The PDK used here is ASAP7 with modified .lib files: the timing, capacitance and power values were changed, while the .lef, .gds and wire RC files are unchanged. All results below are for the modified .lib, and differ from what the original PDK gives.

[src/rtl/crc_gen_param.sv]
// Serial CRC generator: shifts message bits in while active is high, then
// streams the CRC_WIDTH-bit remainder out LSB first with a valid strobe.
module crc_gen_param #(
    parameter int                   CRC_WIDTH = 8,
    parameter logic [CRC_WIDTH-1:0] POLY      = CRC_WIDTH'(8'h44),
    parameter logic [CRC_WIDTH-1:0] SEED      = CRC_WIDTH'(8'hD8)
) (
    input  logic clk,
    input  logic rst,
    input  logic data,
    input  logic active,
    output logic crc,
    output logic valid,
    output logic busy
);

    localparam int CNT_W = $clog2(CRC_WIDTH);
    localparam logic [CNT_W-1:0] LAST = CNT_W'(CRC_WIDTH - 1);

    typedef enum logic [1:0] {
        IDLE = 2'd0,
        CALC = 2'd1,
        OUT  = 2'd2
    } state_t;

    state_t               state, state_next;
    logic [CRC_WIDTH-1:0] r, r_next;
    logic [CNT_W-1:0]     cnt, cnt_next;
    logic                 crc_next, valid_next, busy_next;

    // Feedback enters at the top bit unconditionally, so POLY's top bit is irrelevant.
    function automatic logic [CRC_WIDTH-1:0] step(input logic [CRC_WIDTH-1:0] cur,
                                                  input logic bit_in);
        logic                 fb;
        logic [CRC_WIDTH-1:0] nxt;
        fb  = bit_in ^ cur[0];
        nxt = (cur >> 1) ^ (POLY & {CRC_WIDTH{fb}});
        nxt[CRC_WIDTH-1] = fb;
        return nxt;
    endfunction

    always_ff @(posedge clk or negedge rst) begin
        if (!rst) begin
            state <= IDLE;
            r     <= SEED;
            cnt   <= '0;
            crc   <= 1'b0;
            valid <= 1'b0;
            busy  <= 1'b0;
        end else begin
            state <= state_next;
            r     <= r_next;
            cnt   <= cnt_next;
            crc   <= crc_next;
            valid <= valid_next;
            busy  <= busy_next;
        end
    end

    always_comb begin
        state_next = state;
        r_next     = r;
        cnt_next   = cnt;
        crc_next   = 1'b0;
        valid_next = 1'b0;
        case (state)
            IDLE: begin
                if (active) begin
                    r_next     = step(SEED, data);
                    state_next = CALC;
                end
            end
            CALC: begin
                if (active) begin
                    r_next = step(r, data);
                end else begin
                    state_next = OUT;
                    valid_next = 1'b1;
                    crc_next   = r[0];
                    cnt_next   = '0;
                end
            end
            OUT: begin
                // Inputs are ignored here; the last bit returns to IDLE, never straight to CALC.
                if (cnt == LAST) begin
                    state_next = IDLE;
                    cnt_next   = '0;
                end else begin
                    r_next     = r >> 1;
                    cnt_next   = cnt + CNT_W'(1);
                    crc_next   = r[1];
                    valid_next = 1'b1;
                end
            end
            default: begin
                state_next = IDLE;
                r_next     = SEED;
                cnt_next   = '0;
            end
        endcase
        busy_next = (state_next != IDLE);
    end

endmodule

[config.mk]
export PLATFORM = asap7
export DESIGN_NAME = crc_gen_param
export DESIGN_NICKNAME = d
export VERILOG_FILES = /design/src/rtl/crc_gen_param.sv
export SDC_FILE = /design/constraint.sdc
export NUM_CORES = 1
export LEC_CHECK = 0
export ABC_AREA = 0
export BUFFER_PORTS_ARGS = -buffer_cell BUFx4_ASAP7_75t_R
export CAP_MARGIN = 25
export CELL_PAD_IN_SITES_DETAIL_PLACEMENT = 2
export CELL_PAD_IN_SITES_GLOBAL_PLACEMENT = 2
export CORE_MARGIN = 1.2
export CORE_UTILIZATION = 30
export CORNER = WC
export CTS_BUF_LIST = BUFx2_ASAP7_75t_R
export CTS_CLUSTER_SIZE = 28
export DETAILED_ROUTE_END_ITERATION = 8
export PLACE_DENSITY = 0.73
export SETUP_SLACK_MARGIN = 30.0
export SLEW_MARGIN = 10
export SYNTH_ARGS = -nofsm -noshare
export SYNTH_HDL_FRONTEND = slang
export SYNTH_SLANG_ARGS = --single-unit
export WC_NLDM_LIB_FILES = /design/modified/asap7sc7p5t_AO_RVT_SS_nldm_211120.lib /design/modified/asap7sc7p5t_INVBUF_RVT_SS_nldm_220122.lib /design/modified/asap7sc7p5t_OA_RVT_SS_nldm_211120.lib /design/modified/asap7sc7p5t_SIMPLE_RVT_SS_nldm_211120.lib /design/modified/asap7sc7p5t_SEQ_RVT_SS_nldm_220123.lib
[constraint.sdc]
# times in ps, capacitances in fF
create_clock -name clk -period 300 [get_ports clk]
set_clock_uncertainty 5 [all_clocks]
set_input_delay 15 -clock clk [delete_from_list [all_inputs] [get_ports clk]]
set_output_delay 15 -clock clk [all_outputs]
set_load 2 [all_outputs]
[asap7_excerpts/config.mk]
# Some lines of asap7/config.mk
# The design's config.mk overrides what is set with ?=.
export DONT_USE_CELLS          = *x1p*_ASAP7* *xp*_ASAP7*
export DONT_USE_CELLS          += SDF* ICG*
export MIN_ROUTING_LAYER       ?= M2
export MIN_CLK_ROUTING_LAYER   ?= M4
export MAX_ROUTING_LAYER       ?= M7
[asap7_excerpts/tech.lef]
# Some lines of asap7/lef/asap7_tech_1x_201209.lef
LAYER M1
  TYPE ROUTING ;
  DIRECTION VERTICAL ;
  PITCH 0.036 ;
  WIDTH 0.018 ;
END M1
LAYER M2
  TYPE ROUTING ;
  DIRECTION HORIZONTAL ;
  WIDTH 0.018 ;
  PITCH 0.045 0.036 ;
END M2
LAYER M3
  TYPE ROUTING ;
  DIRECTION VERTICAL ;
  PITCH 0.036 ;
  WIDTH 0.018 ;
END M3
LAYER M4
  TYPE ROUTING ;
  DIRECTION HORIZONTAL ;
  PITCH 0.048 ;
  WIDTH 0.024 ;
END M4
LAYER M5
  TYPE ROUTING ;
  DIRECTION VERTICAL ;
  PITCH 0.048 ;
  WIDTH 0.024 ;
END M5
LAYER M6
  TYPE ROUTING ;
  DIRECTION HORIZONTAL ;
  PITCH 0.064 ;
  WIDTH 0.032 ;
END M6
LAYER M7
  TYPE ROUTING ;
  DIRECTION VERTICAL ;
  PITCH 0.064 ;
  WIDTH 0.032 ;
  TYPE ROUTING ;
  DIRECTION VERTICAL ;
END M7
# Some lines of asap7/lef/asap7sc7p5t_28_R_1x_220121a.lef
SITE asap7sc7p5t
  CLASS CORE ;
  SIZE 0.054 BY 0.270 ;
END asap7sc7p5t
[asap7_excerpts/setRC.tcl]
# Some lines of asap7/setRC.tcl
# Resistance in kohm and capacitance in fF, per um of wire. Final timing uses extracted values instead.
set_layer_rc -layer M2 -resistance 4.62311E-02 -capacitance 1.84542E-01
set_layer_rc -layer M3 -resistance 3.63251E-02 -capacitance 1.53955E-01
set_layer_rc -layer M4 -resistance 2.03083E-02 -capacitance 1.89434E-01
set_layer_rc -layer M5 -resistance 1.93005E-02 -capacitance 1.71593E-01
set_layer_rc -layer M6 -resistance 1.18619E-02 -capacitance 1.76146E-01
set_layer_rc -layer M7 -resistance 1.25311E-02 -capacitance 1.47030E-01
set_wire_rc -signal -resistance 3.23151E-02 -capacitance 1.73323E-01
set_wire_rc -clock -resistance 5.13971E-02 -capacitance 1.44549E-01
[asap7_excerpts/modified/cells.lib]
/* modified .lib (not the original values) */
/* An excerpt, not the whole library; the values are the modified ones that the flow read. It holds,
   for a selection of cell families, the type with the most instances after synthesis (run 1). It
   also covers part of the worst setup path after synthesis (run 1). Delay tables are given for some
   arcs of that path, cut to the rows and columns near its slews and loads. Further tables are
   examples, with their first few index points only. Units and nominal conditions, the same in each
   file, are given once. Other cells, attributes and tables are omitted. */
/* /design/modified/asap7sc7p5t_AO_RVT_SS_nldm_211120.lib (modified) */
library (asap7sc7p5t_AO_RVT_SS_nldm_211120) {
  delay_model : table_lookup;
  capacitive_load_unit (1,ff);
  leakage_power_unit : "1pW";
  time_unit : "1ps";
  voltage_unit : "1V";
  input_threshold_pct_fall : 50;
  input_threshold_pct_rise : 50;
  nom_voltage : 0.63;
  output_threshold_pct_fall : 50;
  output_threshold_pct_rise : 50;
  slew_lower_threshold_pct_fall : 10;
  slew_lower_threshold_pct_rise : 10;
  slew_upper_threshold_pct_fall : 90;
  slew_upper_threshold_pct_rise : 90;
  lu_table_template (delay_template_7x7_x1) {
    variable_1 : input_net_transition;
    variable_2 : total_output_net_capacitance;
  }
  power_lut_template (power_template_7x7_x1) {
    variable_1 : input_transition_time;
    variable_2 : total_output_net_capacitance;
  }
  cell (AO21x1_ASAP7_75t_R) {
    area : 0.08748;
    leakage_power () {
      value : 1627.48;
    }
    pin (Y) {
      direction : output;
      function : "(A1 * A2) + (B)";
      timing () {
        related_pin : "A1";
        timing_sense : positive_unate;
        timing_type : combinational;
        cell_rise (delay_template_7x7_x1) {
          index_1 ("5, 10, 20");
          index_2 ("0.72, 1.44");
          values ( \
            "16.4354, 19.9327", \
            "17.2764, 20.7758", \
            "18.9031, 22.3797" \
          );
        }
      }
      internal_power () {
        related_pin : "B";
        when : "(!A1 * !A2)";
        rise_power (power_template_7x7_x1) {
          index_1 ("5, 10, 20");
          index_2 ("0.72, 1.44, 2.88");
          values ( \
            "0.104861, 0.108301, 0.110929", \
            "0.101823, 0.105396, 0.108273", \
            "0.0962384, 0.0993999, 0.10298" \
          );
        }
      }
    }
    pin (A1) {
      direction : input;
      capacitance : 0.725453;
    }
    pin (A2) {
      direction : input;
      capacitance : 0.744835;
    }
    pin (B) {
      direction : input;
      capacitance : 0.746089;
    }
  }
}
/* /design/modified/asap7sc7p5t_INVBUF_RVT_SS_nldm_220122.lib (modified) */
library (asap7sc7p5t_INVBUF_RVT_SS_nldm_211120) {
  lu_table_template (delay_template_7x7_x1) {
    variable_1 : input_net_transition;
    variable_2 : total_output_net_capacitance;
  }
  power_lut_template (power_template_7x7_x1) {
    variable_1 : input_transition_time;
    variable_2 : total_output_net_capacitance;
  }
  cell (BUFx2_ASAP7_75t_R) {
    area : 0.0729;
    leakage_power () {
      value : 1772.75;
    }
    pin (Y) {
      direction : output;
      function : "A";
    }
    pin (A) {
      direction : input;
      capacitance : 0.54702;
    }
  }
  cell (BUFx6f_ASAP7_75t_R) {
    area : 0.1458;
    pin (Y) {
      direction : output;
      function : "A";
      timing () {
        related_pin : "A";
        timing_sense : positive_unate;
        timing_type : combinational;
        cell_fall (delay_template_7x7_x1) {
          index_1 ("10, 20, 40");
          index_2 ("2.88, 5.76, 11.52");
          values ( \
            "16.7146, 18.9044, 22.5897", \
            "19.0134, 21.2471, 24.9731", \
            "23.5546, 25.8035, 29.5101" \
          );
        }
      }
    }
    pin (A) {
      direction : input;
      capacitance : 1.20878;
    }
  }
  cell (INVx1_ASAP7_75t_R) {
    area : 0.04374;
    leakage_power () {
      value : 558.655;
    }
    pin (Y) {
      direction : output;
      function : "!A";
      timing () {
        related_pin : "A";
        timing_sense : negative_unate;
        timing_type : combinational;
        cell_rise (delay_template_7x7_x1) {
          index_1 ("5, 10, 20");
          index_2 ("0.72, 1.44");
          values ( \
            "9.04179, 13.3072", \
            "10.652, 14.9468", \
            "13.8411, 18.2262" \
          );
        }
      }
      internal_power () {
        related_pin : "A";
        rise_power (power_template_7x7_x1) {
          index_1 ("5, 10");
          index_2 ("0.72, 1.44");
          values ( \
            "0.158199, 0.160642", \
            "0.153677, 0.157158" \
          );
        }
      }
    }
    pin (A) {
      direction : input;
      capacitance : 0.74082;
    }
  }
}
/* /design/modified/asap7sc7p5t_OA_RVT_SS_nldm_211120.lib (modified) */
library (asap7sc7p5t_OA_RVT_SS_nldm_211120) {
  lu_table_template (delay_template_7x7_x1) {
    variable_1 : input_net_transition;
    variable_2 : total_output_net_capacitance;
  }
  cell (OA211x2_ASAP7_75t_R) {
    area : 0.11664;
    leakage_power () {
      value : 2334.51;
    }
    pin (Y) {
      direction : output;
      function : "(A1 * B * C) + (A2 * B * C)";
    }
    pin (A1) {
      direction : input;
      capacitance : 0.511345;
    }
    pin (A2) {
      direction : input;
      capacitance : 0.543985;
    }
    pin (B) {
      direction : input;
      capacitance : 0.412384;
    }
    pin (C) {
      direction : input;
      capacitance : 0.423926;
    }
  }
  cell (OA31x2_ASAP7_75t_R) {
    area : 0.2187;
    pin (Y) {
      direction : output;
      function : "(A1 * B1) + (A2 * B1) + (A3 * B1)";
      timing () {
        related_pin : "A1";
        timing_sense : positive_unate;
        timing_type : combinational;
        cell_rise (delay_template_7x7_x1) {
          index_1 ("20, 40, 80, 160");
          index_2 ("1.44, 2.88, 5.76");
          values ( \
            "28.6535, 32.7903, 39.7607", \
            "33.1878, 37.2873, 44.253", \
            "41.3623, 45.516, 52.5255", \
            "53.7161, 58.1195, 65.3198" \
          );
        }
      }
    }
    pin (A1) {
      direction : input;
      capacitance : 0.927899;
    }
    pin (A2) {
      direction : input;
      capacitance : 0.932712;
    }
    pin (A3) {
      direction : input;
      capacitance : 1.13462;
    }
    pin (B1) {
      direction : input;
      capacitance : 0.526759;
    }
  }
}
/* /design/modified/asap7sc7p5t_SIMPLE_RVT_SS_nldm_211120.lib (modified) */
library (asap7sc7p5t_SIMPLE_RVT_SS_nldm_211120) {
  lu_table_template (delay_template_7x7_x1) {
    variable_1 : input_net_transition;
    variable_2 : total_output_net_capacitance;
  }
  cell (AND3x1_ASAP7_75t_R) {
    area : 0.08748;
    leakage_power () {
      value : 1251.47;
    }
    pin (Y) {
      direction : output;
      function : "(A * B * C)";
      timing () {
        related_pin : "A";
        timing_sense : positive_unate;
        timing_type : combinational;
        cell_rise (delay_template_7x7_x1) {
          index_1 ("5, 10");
          index_2 ("0.72, 1.44");
          values ( \
            "37.5411, 44.3703", \
            "38.9581, 45.7472" \
          );
        }
      }
    }
    pin (A) {
      direction : input;
      capacitance : 0.713268;
    }
    pin (B) {
      direction : input;
      capacitance : 0.664473;
    }
    pin (C) {
      direction : input;
      capacitance : 0.663446;
    }
  }
  cell (MAJx2_ASAP7_75t_R) {
    area : 0.13122;
    leakage_power () {
      value : 2421.59;
    }
    pin (Y) {
      direction : output;
      function : "(A * B) + (A * C) + (B * C)";
      timing () {
        related_pin : "A";
        timing_sense : positive_unate;
        timing_type : combinational;
        cell_rise (delay_template_7x7_x1) {
          index_1 ("5, 10");
          index_2 ("1.44, 2.88, 5.76");
          values ( \
            "23.4654, 27.8236, 35.3708", \
            "24.5942, 28.9403, 36.4967" \
          );
        }
      }
    }
    pin (A) {
      direction : input;
      capacitance : 0.661497;
    }
    pin (B) {
      direction : input;
      capacitance : 1.24501;
    }
    pin (C) {
      direction : input;
      capacitance : 1.05032;
    }
  }
  cell (NAND2x2_ASAP7_75t_R) {
    area : 0.1458;
    leakage_power () {
      value : 958.701;
    }
    pin (Y) {
      direction : output;
      function : "(!A) + (!B)";
      timing () {
        related_pin : "B";
        timing_sense : negative_unate;
        timing_type : combinational;
        cell_rise (delay_template_7x7_x1) {
          index_1 ("10, 20, 40");
          index_2 ("5.76, 11.52");
          values ( \
            "21.7106, 35.8801", \
            "24.3927, 38.5977", \
            "30.0084, 44.1331" \
          );
        }
      }
    }
    pin (A) {
      direction : input;
      capacitance : 1.63001;
    }
    pin (B) {
      direction : input;
      capacitance : 1.73896;
    }
  }
  cell (NOR2x1_ASAP7_75t_R) {
    area : 0.08748;
    leakage_power () {
      value : 1325.48;
    }
    pin (Y) {
      direction : output;
      function : "(!A * !B)";
      timing () {
        related_pin : "A";
        timing_sense : negative_unate;
        timing_type : combinational;
        cell_rise (delay_template_7x7_x1) {
          index_1 ("5, 10");
          index_2 ("0.72, 1.44");
          values ( \
            "8.50627, 11.3428", \
            "9.50185, 12.3595" \
          );
        }
      }
    }
    pin (A) {
      direction : input;
      capacitance : 1.12825;
    }
    pin (B) {
      direction : input;
      capacitance : 1.14678;
    }
  }
  cell (OR3x1_ASAP7_75t_R) {
    area : 0.08748;
    leakage_power () {
      value : 1165.69;
    }
    pin (Y) {
      direction : output;
      function : "(A) + (B) + (C)";
      timing () {
        related_pin : "B";
        timing_sense : positive_unate;
        timing_type : combinational;
        cell_fall (delay_template_7x7_x1) {
          index_1 ("20, 40, 80, 160");
          index_2 ("0.72, 1.44");
          values ( \
            "52.0061, 58.2989", \
            "56.9679, 63.2773", \
            "65.5164, 72.0793", \
            "77.8232, 84.7186" \
          );
        }
      }
      timing () {
        related_pin : "C";
        timing_sense : positive_unate;
        timing_type : combinational;
        cell_fall (delay_template_7x7_x1) {
          index_1 ("20, 40, 80");
          index_2 ("0.72, 1.44");
          values ( \
            "52.7704, 59.0643", \
            "56.9561, 63.2425", \
            "63.6822, 70.2145" \
          );
        }
      }
    }
    pin (A) {
      direction : input;
      capacitance : 0.664507;
    }
    pin (B) {
      direction : input;
      capacitance : 0.618193;
    }
    pin (C) {
      direction : input;
      capacitance : 0.618823;
    }
  }
  cell (TIEHIx1_ASAP7_75t_R) {
    area : 0.04374;
    leakage_power () {
      value : 0.959242;
    }
    pin (H) {
      direction : output;
      function : "1";
    }
  }
  cell (XNOR2x1_ASAP7_75t_R) {
    area : 0.17496;
    leakage_power () {
      value : 1695.05;
    }
    pin (Y) {
      direction : output;
      function : "(A * B) + (!A * !B)";
      timing () {
        related_pin : "A";
        timing_sense : positive_unate;
        timing_type : combinational;
        when : "B";
        cell_rise (delay_template_7x7_x1) {
          index_1 ("5, 10, 20");
          index_2 ("0.72, 1.44, 2.88");
          values ( \
            "30.1612, 33.7954, 39.7521", \
            "31.6944, 35.2442, 41.4191", \
            "35.3631, 38.782, 44.8121" \
          );
        }
      }
    }
    pin (A) {
      direction : input;
      capacitance : 1.74138;
    }
    pin (B) {
      direction : input;
      capacitance : 1.7524;
    }
  }
}
/* /design/modified/asap7sc7p5t_SEQ_RVT_SS_nldm_220123.lib (modified) */
library (asap7sc7p5t_SEQ_RVT_SS_nldm_220123) {
  lu_table_template (delay_template_7x7) {
    variable_1 : input_net_transition;
    variable_2 : total_output_net_capacitance;
  }
  power_lut_template (passive_power_template_7x1) {
    variable_1 : input_transition_time;
  }
  cell (DFFASRHQNx1_ASAP7_75t_R) {
    area : 0.37908;
    leakage_power () {
      value : 2602.85;
    }
    pin (QN) {
      direction : output;
      function : "IQN";
      timing () {
        related_pin : "CLK";
        timing_sense : non_unate;
        timing_type : rising_edge;
        cell_fall (delay_template_7x7) {
          index_1 ("5, 10");
          index_2 ("2.88, 5.76");
          values ( \
            "79.9984, 95.8219", \
            "81.4275, 97.2402" \
          );
        }
      }
    }
    pin (CLK) {
      direction : input;
      capacitance : 0.48606;
      internal_power () {
        when : "(!D * !RESETN * !SETN * !QN)";
        rise_power (passive_power_template_7x1) {
          index_1 ("5, 10");
          values ( \
            "0.26958, 0.267584" \
          );
        }
      }
    }
    pin (D) {
      direction : input;
      capacitance : 0.591148;
    }
    pin (RESETN) {
      direction : input;
      capacitance : 0.788508;
    }
    pin (SETN) {
      direction : input;
      capacitance : 1.14958;
    }
    ff (IQN,IQNN) {
      clear : "!SETN";
      clocked_on : "CLK";
      next_state : "!D";
      preset : "!RESETN";
    }
  }
}
(results with the modified .lib)
After elaboration in Yosys (flattened, before gate mapping)
Cells that the tools add are included.
Widths: inputs -> output; s select.
- add/subtract/negate cells: 1
- equality and inequality tests: 7
- mux-type cells: 17
- bitwise logic cells: 4
- reduce and logical (&&, ||, !) cells: 4
- operators with widths (operator ; count):
    $mux 8 ; 3
    $pmux 8 s3 ; 1
    $pmux 3 s3 ; 1
    $ne 2x2->1 const B ; 4
    $xor 7x7->7 ; 1
    $mux 2 ; 3
    $mux 3 ; 2
    $pmux 2 s3 ; 1
    $mux 1 ; 4
    $not 4->4 ; 1
    $pmux 1 s2 ; 2
    $add 3x1->3 const B ; 1
    $eq 3x3->1 const B ; 1
    $reduce_and 3->1 ; 1
    $eq 2x1->1 const B ; 1
    $eq 2x2->1 const B ; 1
    $logic_not 2->1 ; 1
    $reduce_and 2->1 ; 1
    $reduce_bool 2->1 ; 1
    $not 1->1 ; 1
    $xor 1x1->1 ; 1
- flip-flop bits (word level): 16
- input bits: 4
- output and inout bits: 3
- word-level logic and storage cells: 39

Logic depth before layout (Yosys ltp)
Gate-level depths: netlist (run 1).
- depth after elaboration: 4
- mapped depth: 6
- depth with buffers taken out: 4

Worst setup path after synthesis (run 1)
OpenSTA, ideal clock, no wires.
- path kind: reg-to-reg
- start point: register cnt[0]
- end point: register r[6]
- library setup time: 25.6 ps
- data arrival time: 296.2 ps
- required time: 269.4 ps
- path slack: -26.8 ps
- stages on the path, launching flop included: 6
- buffers on the path: 1
- clock period less this slack: 326.8 ps
- cells stage by stage: DFFASRHQNx1 -> OR3x1 -> OR3x1 -> BUFx6f -> NAND2x2 -> OA31x2
- cells in the longest elaborated chain, start to end: 3
- ends and longest elaborated chain (item ; RTL line ; source):
    start: declaration ; 28 ; logic [CNT_W-1:0] cnt, cnt_next;
    start signal: assignment ; 53 ; cnt <= cnt_next;
    $eq 3x3->1 ; 85 ; if (cnt == LAST) begin
    $ne 2x2->1 (no line) ; n/a ;
    $reduce_and 3->1 (no line) ; n/a ;
    end signal: assignment ; 52 ; r <= r_next;
    end: declaration ; 27 ; logic [CRC_WIDTH-1:0] r, r_next;
No other way between the ends.
A chain may end at the register's enable or synchronous reset.

Final worst setup path (run 1)
- start point: register cnt[1]
- end point: register r[3]
Same word-level chain as after synthesis.

Cells and area after synthesis (run 1), for the excerpt's cell types
- instances and area (cell ; count ; area (µm²)):
    DFFASRHQNx1 ; 15 ; 5.686
    INVx1 ; 13 ; 0.569
    AO21x1 ; 9 ; 0.787
    OR3x1 ; 6 ; 0.525
    AND3x1 ; 5 ; 0.437
    OA211x2 ; 3 ; 0.350
    BUFx2 ; 3 ; 0.219
    NAND2x2 ; 2 ; 0.292
    MAJx2 ; 2 ; 0.262
    NOR2x1 ; 2 ; 0.175
    OA31x2 ; 1 ; 0.219
    XNOR2x1 ; 1 ; 0.175
    BUFx6f ; 1 ; 0.146
    TIEHIx1 ; 1 ; 0.044
    types not in the excerpt (13) ; 23 ; 2.595
    all cells ; 87 ; 12.480

Worst setup path after synthesis (run 1), arc by arc
OpenSTA, ideal clock, no wires.
- path kind: reg-to-reg
- clock arrival at the launching flip-flop: 0.0 ps
- arcs (cell ; pins ; edge in and out ; input transition (ps) ; load capacitance (fF) ; arc delay (ps) ; arrival at the output (ps)):
    DFFASRHQNx1 ; CLK->QN ; rise->fall ; 0.0 ; 3.45 ; 81.7 ; 81.7
    OR3x1 ; B->Y ; fall->fall ; 50.4 ; 1.27 ; 64.0 ; 145.7
    OR3x1 ; C->Y ; fall->fall ; 28.3 ; 1.21 ; 58.8 ; 204.5
    BUFx6f ; A->Y ; fall->fall ; 27.9 ; 6.55 ; 23.6 ; 228.1
    NAND2x2 ; B->Y ; fall->rise ; 12.2 ; 9.99 ; 32.7 ; 260.8
    OA31x2 ; A1->Y ; rise->rise ; 62.8 ; 0.59 ; 35.4 ; 296.2
- data arrival time: 296.2 ps
- required time: 269.4 ps
- path slack: -26.8 ps

(results with the modified .lib)
==> results of run 1 <==
==> critical path, stage by stage (launching register included) <==
cell and delay, ps:
DFFASRHQNx1 76, OR3x1 60, OR3x1 57, BUFx6f 24, AND4x1 38, AOI21x1 15
==> cells by family (layout without fill, tap and decap cells) <==
| family | count (synthesis) | after routing |
|---|---|---|
| compound gates | 24 | 24 |
| simple gates | 24 | 24 |
| buf+inv | 18 | 40 |
| flops | 15 | 15 |
| xor+xnor | 3 | 3 |
| fa+ha+maj | 2 | 2 |
| other cells | 1 | 15 |
==> layout by cell type (no fill, tap or decap), drive strengths merged <==
master and count:
BUF 26, DFFASRHQN 15, TIEHI 15, INV 14, AO21 9, AOI21 7
OR3 6, AND3 5, AND4 4, OA211 3, NAND2 3, NOR2 2
MAJ 2, AND2 2, XNOR2 2, AO32 1, NOR3 1, OA21 1
OAI21 1, OA31 1, XOR2 1, AOI22 1, OR2 1
==> how the worst min path moves through the flow <==
stage	start	to	cells past startpoint
3_5_place_dp	rst	r[2]	1
3_3_place_gp	rst	r[2]	1
6_report	active	state[1]	3
5_1_grt	active	state[1]	3
2_1_floorplan	rst	r[3]	0
4_1_cts	active	state[1]	3
==> flip-flops by register name, indices dropped and copies added (netlist names) <==
register / flops
state: 2
busy: 1
cnt: 3
r: 8
crc: 1
==> power by group through the flow <==
| stage | Clock (mW) | Sequential (mW) | Combinational (mW) |
|---|---|---|---|
| final | 0.0278 | 0.114 | 0.178 |
| after global routing | 0.0302 | 0.116 | 0.186 |
| after CTS | 0.0284 | 0.114 | 0.178 |
| after detailed placement | 0 | 0.116 | 0.173 |
| after global placement | 0 | 0.115 | 0.170 |
| after floorplan | 0 | 0.118 | 0.130 |
==> layer usage <==
metal	up-vias	share of wire [%]	wire length (um)
M1	349	-	-
M6	0	0	0
M7	-	0	0
M3	21	54	138
M2	508	41	106
M5	0	1.6	4
M4	8	3.1	8
==> through the flow <==
stage                     hold slack, ps  utilization, %
after floorplan                   -22.99               -
after global placement             17.49           39.90
after detailed placement           17.02           39.90
after CTS                         0.9195           41.53
after global routing               1.799           41.60
final                              1.578           41.60
==> layout make-up <==
class | instances | area [um^2]
Fill cell | 267 | 23.11
Multi-Input combinational cell | 53 | 5.817
Sequential cell | 15 | 5.686
Timing Repair Buffer | 22 | 2.012
Tap cell | 46 | 1.341
Inverter | 14 | 0.6561
Tie cell | 15 | 0.6561
Clock buffer | 4 | 0.2916
==> repair_timing <==
| item | 4_1_cts | 5_1_grt |
|---|---|---|
| gates resized for setup | 1 | 2 |
| hold endpoints to repair | 15 | 0 |
| pin swaps | 2 | 0 |
| cloned | 0 | 0 |
| setup endpoints to repair | 9 | 9 |
| setup buffers | 2 | 0 |
| hold buffers | 2 | 0 |
==> flow_summary_export.csv, run 1 <==
group,metric,value,unit
logic_synthesis,syn-cell-area,12.48,um^2
grt,grt_max_degree,16,
logic_synthesis,seq_area_frac_synth,45.56,%
finish,fin_nets,128,
grt,gr-max-usage-layer,"M2",
placed_design,gp_congestion,0.4783,
clock_tree,clk_latency,42,ps
placed_design,dp_hpwl,206.6,um
routing,vias_per_cell,5.243,
clock_tree,cts_buffers,3,
power_and_ir_drop,p_sw_share,36.64,%
floorplan,io_pins,7,
clock_tree,cts_buffer_depth,2,
setup_path,cp.required,315,ps
floorplan,die_area,78.30,um^2
clock_tree,clk_pin_slew,29,ps
setup_path,cp_max_fo,9,
placed_design,port_buffers,6,
finish,final_area,16.46,um^2
floorplan,die_h,8.849,um
logic_synthesis,syn_inst,87,
finish,antenna_cells,0,
clock_tree,cts_tree,"done",
logic_synthesis,synthSimpleGateAreaFrac,18.81,%
clock_tree,cts_root_buf,"BUFx2",
setup_path,crit_start,"cnt[1]",
sta,max_freq,3350,MHz
setup_path,critPathLaunchType,"register",
routing,first_pass_iters,2,
sta,max-slew-margin-rel,74.29,%
setup_path,critPathKind,"register to register",
finish,stdcell_count,169,
routing,wire_per_inst,1.521,um
placed_design,dpl.cell_count,161,
floorplan,die_w,8.849,um
routing,drt_iter0_markers,25,
setup_path,worstSetupEndpointType,"register",
placed_design,postPlaceCellArea,15.79,um^2
sta,rsz0062_at_grt,"true",
setup_path,crit_end,"r[3]",
floorplan,rows,23,
power_and_ir_drop,finalPower,0.3199,mW
sta,final_max_slew_viol_count,0,
setup_path,crit_arrival,314,ps
setup_path,ff2ff_path_depth,5,
sta,finalWorstSetupSlack,1.524,ps
grt,global_route.usage.m3,9.551,%
logic_synthesis,synth_top_area_cell,"DFFASRHQNx1",
clock_tree,h-tree-depth,1,
sta,tightest_slew,82.26,ps
power_and_ir_drop,ir_worst_vdd,3.815,mV
sta,finalHoldViolCount,0,
sta,fin_setup_tns,0,ps
grt,grt_use_m2,9.573,%
routing,drc,0,
logic_synthesis,synth_top_area_share,45.56,%
setup_path,r2r_setup_slack,2,ps
power_and_ir_drop,pwr-share-seq,35.6,%
logic_synthesis,synth_fa_ha_area_share,2.103,%
power_and_ir_drop,p_per_area,19430,nW/um^2
logic_synthesis,yosys.area_share.xor_xnor,3.972,%
sta,fin_crit,298.5,ps
outcome,status,"completed",
power_and_ir_drop,p_sw,0.1172,mW
logic_synthesis,ys_warn_count,1,
floorplan,start_util,31.54,%
power_and_ir_drop,p_int,0.2026,mW
logic_synthesis,synth_area_leaders,"DFFASRHQNx1 (46%), AOI21x1 (6.5%), AO21x1 (6.3%), INVx1 (4.6%), OR3x1 (4.2%)",
logic_synthesis,synth_compound_area_share,21.26,%
sta,setup_viol,0,
grt,grt_overflow,0,
setup_path,r2r-end,"r[3]",
floorplan,core_area,39.57,um^2
sta,finalCritPeriodShare,99.49,%
finish,syn2layout_area_growth,31.90,%
routing,drtAntennaViolNets,0,
logic_synthesis,synth_ff_type,"DFFASRHQNx1",
grt,grt_use_total,4.412,%
logic_synthesis,synthDistinctLibCells,27,
power_and_ir_drop,p_comb_share,55.7,%
finish,drive_gt1_share,33.33,%
logic_synthesis,synth_comb_area_leader,"compound AO/OA/AOI/OAI gates",
setup_path,r2r_start,"cnt[1]",
placed_design,dpl_worst_slack,-0.06187,ps
logic_synthesis,synthArstFlopShare,100.0,%
logic_synthesis,ys_ff_latch,15,
grt,use_m4,1.058,%
min_path,hp-class,"primary input to register",
routing,wirelength,257,um
grt,grt_pass1_wl,433,um
grt,grt_pass1_vias,921,
logic_synthesis,synth.most_common_cell,"DFFASRHQNx1",
logic_synthesis,synth_common_cells,"DFFASRHQNx1 (15), INVx1 (13), AO21x1 (9)",
power_and_ir_drop,pwr-share-clk,8.7,%
power_and_ir_drop,p_leak,123.9,nW
logic_synthesis,syn_avg_cell_area,0.1434,um^2
flow_run,drv_cap,0,
clock_tree,clock_sinks,15,
routing,vias,886,
No activity file was read; power rests on OpenSTA's default activity.
==> inputs of run 2 (changes only) <==
PLACE_DENSITY = default   (was 0.73)
PLACE_DENSITY_LB_ADDON = 0.12   (was default)
(results with the modified .lib)
==> flow_summary_export.csv, run 2 (synthesis results as in run 1) <==
group,metric,value,unit
outcome,status,"completed",
min_path,hp-class,"primary input to register",
setup_path,worst_path_largest_cell_delay,75,ps
routing,drtAntennaViolNets,0,
sta,fin_setup_tns,0,ps
routing,wire_per_inst,1.494,um
clock_tree,cts_buffers,3,
sta,rsz0062_at_grt,"true",
sta,tightest_slew,80.45,ps
routing,drc,0,
floorplan,io_pins,7,
clock_tree,clk_pin_slew,29,ps
finish,largest_reg_flops,8,
sta,max_freq,3405,MHz
clock_tree,cts_root_buf,"BUFx2",
finish,reg.largest.list,"r (8), cnt (3), state (2)",
finish,final_cell_mix,"BUFx2 (20), DFFASRHQNx1 (15), TIEHIx1 (15)",
setup_path,worst_path_max_delay_cell,"DFFASRHQNx1",
routing,first_pass_iters,2,
finish,syn2layout_area_growth,33.18,%
setup_path,critPathLaunchType,"register",
floorplan,start_util,31.54,%
placed_design,port_buffers,6,
placed_design,dp_hpwl,201.3,um
routing,drt_iter0_markers,8,
sta,holdWs,2.602,ps
sta,max-slew-margin-rel,74.86,%
clock_tree,clk_latency,42,ps
finish,final_common_cell,"BUFx2",
routing,vias,904,
setup_path,ff2ff_path_depth,5,
sta,setup_viol,0,
grt,grt_pass1_vias,954,
routing,wirelength,257,um
power_and_ir_drop,p_per_area,19320,nW/um^2
power_and_ir_drop,p_leak,125.6,nW
setup_path,crit_arrival,309,ps
finish,antenna_cells,0,
floorplan,die_w,8.849,um
min_path,min_path_cells,3,
setup_path,worstSetupEndpointType,"register",
finish,fin_nets,131,
grt,grt_overflow,0,
sta,final_max_slew_viol_count,0,
floorplan,die_h,8.849,um
setup_path,cp.required,315,ps
setup_path,path_cells,"OR3x1 -> OR3x1 -> BUFx6f -> OA211x2 -> AOI21x1",
routing,vias_per_cell,5.256,
floorplan,die_area,78.30,um^2
clock_tree,cts_tree,"done",
sta,finalHoldViolCount,0,
grt,grt_use_total,4.449,%
finish,drive_gt1_share,35.71,%
sta,finalCritPeriodShare,97.89,%
floorplan,core_area,39.57,um^2
finish,nFillCells,267,
finish,register_area,5.686,um^2
floorplan,rows,23,
grt,grt_max_degree,16,
power_and_ir_drop,ir_worst_vdd,4.160,mV
clock_tree,clock_sinks,15,
flow_run,drv_cap,0,
clock_tree,cts_buffer_depth,2,
setup_path,crit_top_cell,"OR3x1",
clock_tree,h-tree-depth,1,
sta,fin_crit,293.7,ps
setup_path,cp_max_fo,9,
finish,multi_input_area,5.832,um^2
finish,final_core_utilization,42.00,%
placed_design,gp_congestion,0.4869,
finish,regMostFlops,"r",
grt,grt_pass1_wl,438,um
setup_path,critPathKind,"register to register",
-- run 2: changes by cell type in the layout (fill, tap and decap cells not counted), sizes merged --
| cell | change |
|---|---|
| BUF | +3 |
-- run 2: worst max-delay path: cells and delay by family, from the launching register on --
kind                   cells  cell delay [ps]
and+or+nand+nor            2              118
AOI/OAI and AO/OA          2               51
buffers and inverters      1               24
DFF                        1               75
-- run 2: final cells by class --
type / instances / area share [%]
inverters: 14 / 3.947
clock buffers: 4 / 1.754
tie cells: 15 / 3.947
flip-flops and latches: 15 / 34.21
repair buffers: 25 / 12.98
multi-input cells: 53 / 35.09
well taps: 46 / 8.070
-- run 2: repair_timing --
item | CTS | global route
resized for setup | 2 | 2
hold endpoints to repair | 15 | 0
setup buffers | 3 | 1
setup endpoints to repair | 11 | 10
hold buffers | 2 | 0
pin swaps | 2 | 2
-- run 2: stage by stage --
stage	power [mW]	cell area, um^2	std cells	setup WS, ps
final	0.3212	16.62	172	6.325
after global routing	0.3339	16.62	172	0.1548
after CTS	0.3212	16.52	171	5.906
after detailed placement	0.2879	15.79	162	4.088
after global placement	0.2864	15.79	162	5.301
after floorplan	0.2473	13.09	101	-25.51
-- run 2: power by group --
part | switching (mW) | internal, mW
registers | 0.0186 | 0.0950
clock network | 0.0161 | 0.0120
logic | 0.0825 | 0.0969
-- run 2: final timing paths --
check	startpoint	endpoint	slack (ps)
max	cnt[1]	r[0]	6
min	active	state[1]	3
max reg2reg	cnt[1]	r[0]	6
max in group asynchronous	rst	r[6]	242
min in group asynchronous	rst	r[1]	6
min reg2reg	r[2]	r[2]	60
-- run 2: layer usage --
| layer | vias to the layer above | routed length [um] | part of all wire, % | track usage (%) |
|---|---|---|---|---|
| M7 | - | 0 | 0 | 0 |
| M6 | 0 | 0 | 0 | 0 |
| M5 | 0 | 4 | 1.6 | 1.213 |
| M4 | 5 | 16 | 6.2 | 1.323 |
| M3 | 26 | 135 | 53 | 9.470 |
| M2 | 518 | 102 | 40 | 9.431 |
| M1 | 355 | - | - | - |
==> inputs of run 3 (changes only) <==
CORE_ASPECT_RATIO = 0.6   (was default)
clock period = 340 ps   (was 300 ps; I/O delays follow)
(results with the modified .lib)
==> flow_summary_export.csv, run 3 (synthesis results as in run 1) <==
group,metric,value,unit
outcome,status,"completed",
floorplan,die_h,7.396,um
clock_tree,cts_buffers,3,
routing,wire_per_inst,1.755,um
power_and_ir_drop,p_per_area,17440,nW/um^2
floorplan,io_pins,7,
finish,final_common_cell,"BUFx2",
routing,drt_iter0_markers,25,
sta,fin_setup_tns,0,ps
finish,regMostFlops,"r",
placed_design,dpl_worst_slack,18.33,ps
clock_tree,cts_root_buf,"BUFx2",
clock_tree,cts_buffer_depth,2,
finish,antenna_cells,0,
grt,grt_pass1_wl,473,um
finish,syn2layout_area_growth,28.04,%
finish,register_area,5.686,um^2
grt,global_route.usage.m3,9.095,%
sta,setup_viol,0,
clock_tree,clock_sinks,15,
grt,grt_use_total,4.923,%
flow_run,drv_cap,0,
routing,vias,940,
sta,finalCritPeriodShare,89.85,%
sta,rsz0062_at_grt,"true",
finish,final_area,15.98,um^2
floorplan,core_area,37.92,um^2
setup_path,cp_max_fo,4,
placed_design,dp_hpwl,203.6,um
sta,finalHoldViolCount,0,
grt,grt_pass1_vias,909,
sta,final_max_slew_viol_count,0,
routing,drc,0,
setup_path,worstSetupEndpointType,"register",
min_path,hp-class,"primary input to async pin",
finish,final_cell_mix,"BUFx2 (17), DFFASRHQNx1 (15), TIEHIx1 (15)",
setup_path,crit_arrival,324,ps
floorplan,die_w,10.73,um
sta,max_freq,3273,MHz
placed_design,postPlaceCellArea,14.93,um^2
finish,nFillCells,253,
finish,largest_reg_flops,8,
routing,vias_per_cell,5.912,
power_and_ir_drop,p_leak,119.0,nW
grt,grt_max_degree,16,
routing,wirelength,279,um
setup_path,critPathLaunchType,"register",
finish,multi_input_area,5.759,um^2
routing,first_pass_iters,2,
setup_path,critPathKind,"register to register",
grt,use_m4,2.121,%
sta,fin_crit,305.5,ps
finish,reg.largest.list,"r (8), cnt (3), state (2)",
grt,grt_use_m2,11.69,%
finish,drive_gt1_share,34.40,%
grt,grt_overflow,0,
finish,fin_nets,130,
placed_design,port_buffers,6,
floorplan,rows,17,
sta,max-slew-margin-rel,73.65,%
placed_design,gp_congestion,0.5295,
clock_tree,clk_pin_slew,34,ps
sta,finalWorstSetupSlack,34.50,ps
grt,gr-max-usage-layer,"M2",
floorplan,start_util,32.91,%
clock_tree,cts_tree,"done",
routing,drtAntennaViolNets,0,
power_and_ir_drop,ir_worst_vdd,2.873,mV
floorplan,die_area,79.33,um^2
sta,tightest_slew,84.31,ps
clock_tree,clk_latency,44,ps
setup_path,cp.required,358,ps
clock_tree,h-tree-depth,1,
-- run 3: worst max-delay path: stages, from the launching register on --
cell and delay [ps]:
DFFASRHQNx1 80, OR3x1 60, OR3x1 59, BUFx2 30, AND3x1 37, AOI21x1 14
-- run 3: timing repair --
item | 4_1_cts | 5_1_grt
hold buffers | 3 | 0
cloned | 0 | 1
gates resized for setup | 1 | 0
endpoints found under the setup margin | 9 | 5
pin swaps | 3 | 3
hold endpoints to repair | 16 | 0
setup buffers | 6 | 0
-- run 3: path summary, 6_finish.rpt --
kind                        start        to  slack [ps]  depth (start not counted)
min                           rst      r[2]           7                          3
min reg2reg                  r[2]      r[2]          59                          1
max in group asynchronous     rst      r[6]         280                          3
max                        cnt[1]      r[5]          34                          5
min in group clk           active  state[1]          14                          4
max reg2reg                cnt[1]      r[5]          34                          5
-- run 3: metrics by stage --
stage	instances	hold slack, ps	utilization (%)	power, mW
floorplan	101	-20.99	-	0.2182
global placement	145	19.74	39.37	0.2468
detailed placement	145	19.78	39.37	0.2474
CTS	158	6.386	41.95	0.2794
global route	159	5.516	42.14	0.2896
finish	159	6.524	42.14	0.2787
-- run 3: final cells by class --
| class | count | share of cell area (%) |
|---|---|---|
| multi-input combinational | 53 | 36.04 |
| tap | 34 | 6.204 |
| clock buffer | 3 | 1.369 |
| clock inverter | 1 | 0.3650 |
| tie | 15 | 4.106 |
| timing repair buffer | 24 | 12.41 |
| sequential | 15 | 35.58 |
| inverter | 14 | 3.923 |
-- run 3: power by group --
group / internal, mW / total (mW) / switching [mW]
Clock: 0.00907 / 0.0251 / 0.0160
Combinational: 0.0805 / 0.154 / 0.0733
Sequential: 0.0837 / 0.0997 / 0.0159
Total: 0.173 / 0.279 / 0.105
-- run 3: routing by layer --
layer,wire length [um],share of wire [%]
M7,0,0
M6,0,0
M5,4,1.4
M4,18,6.5
M3,126,45
M2,130,47
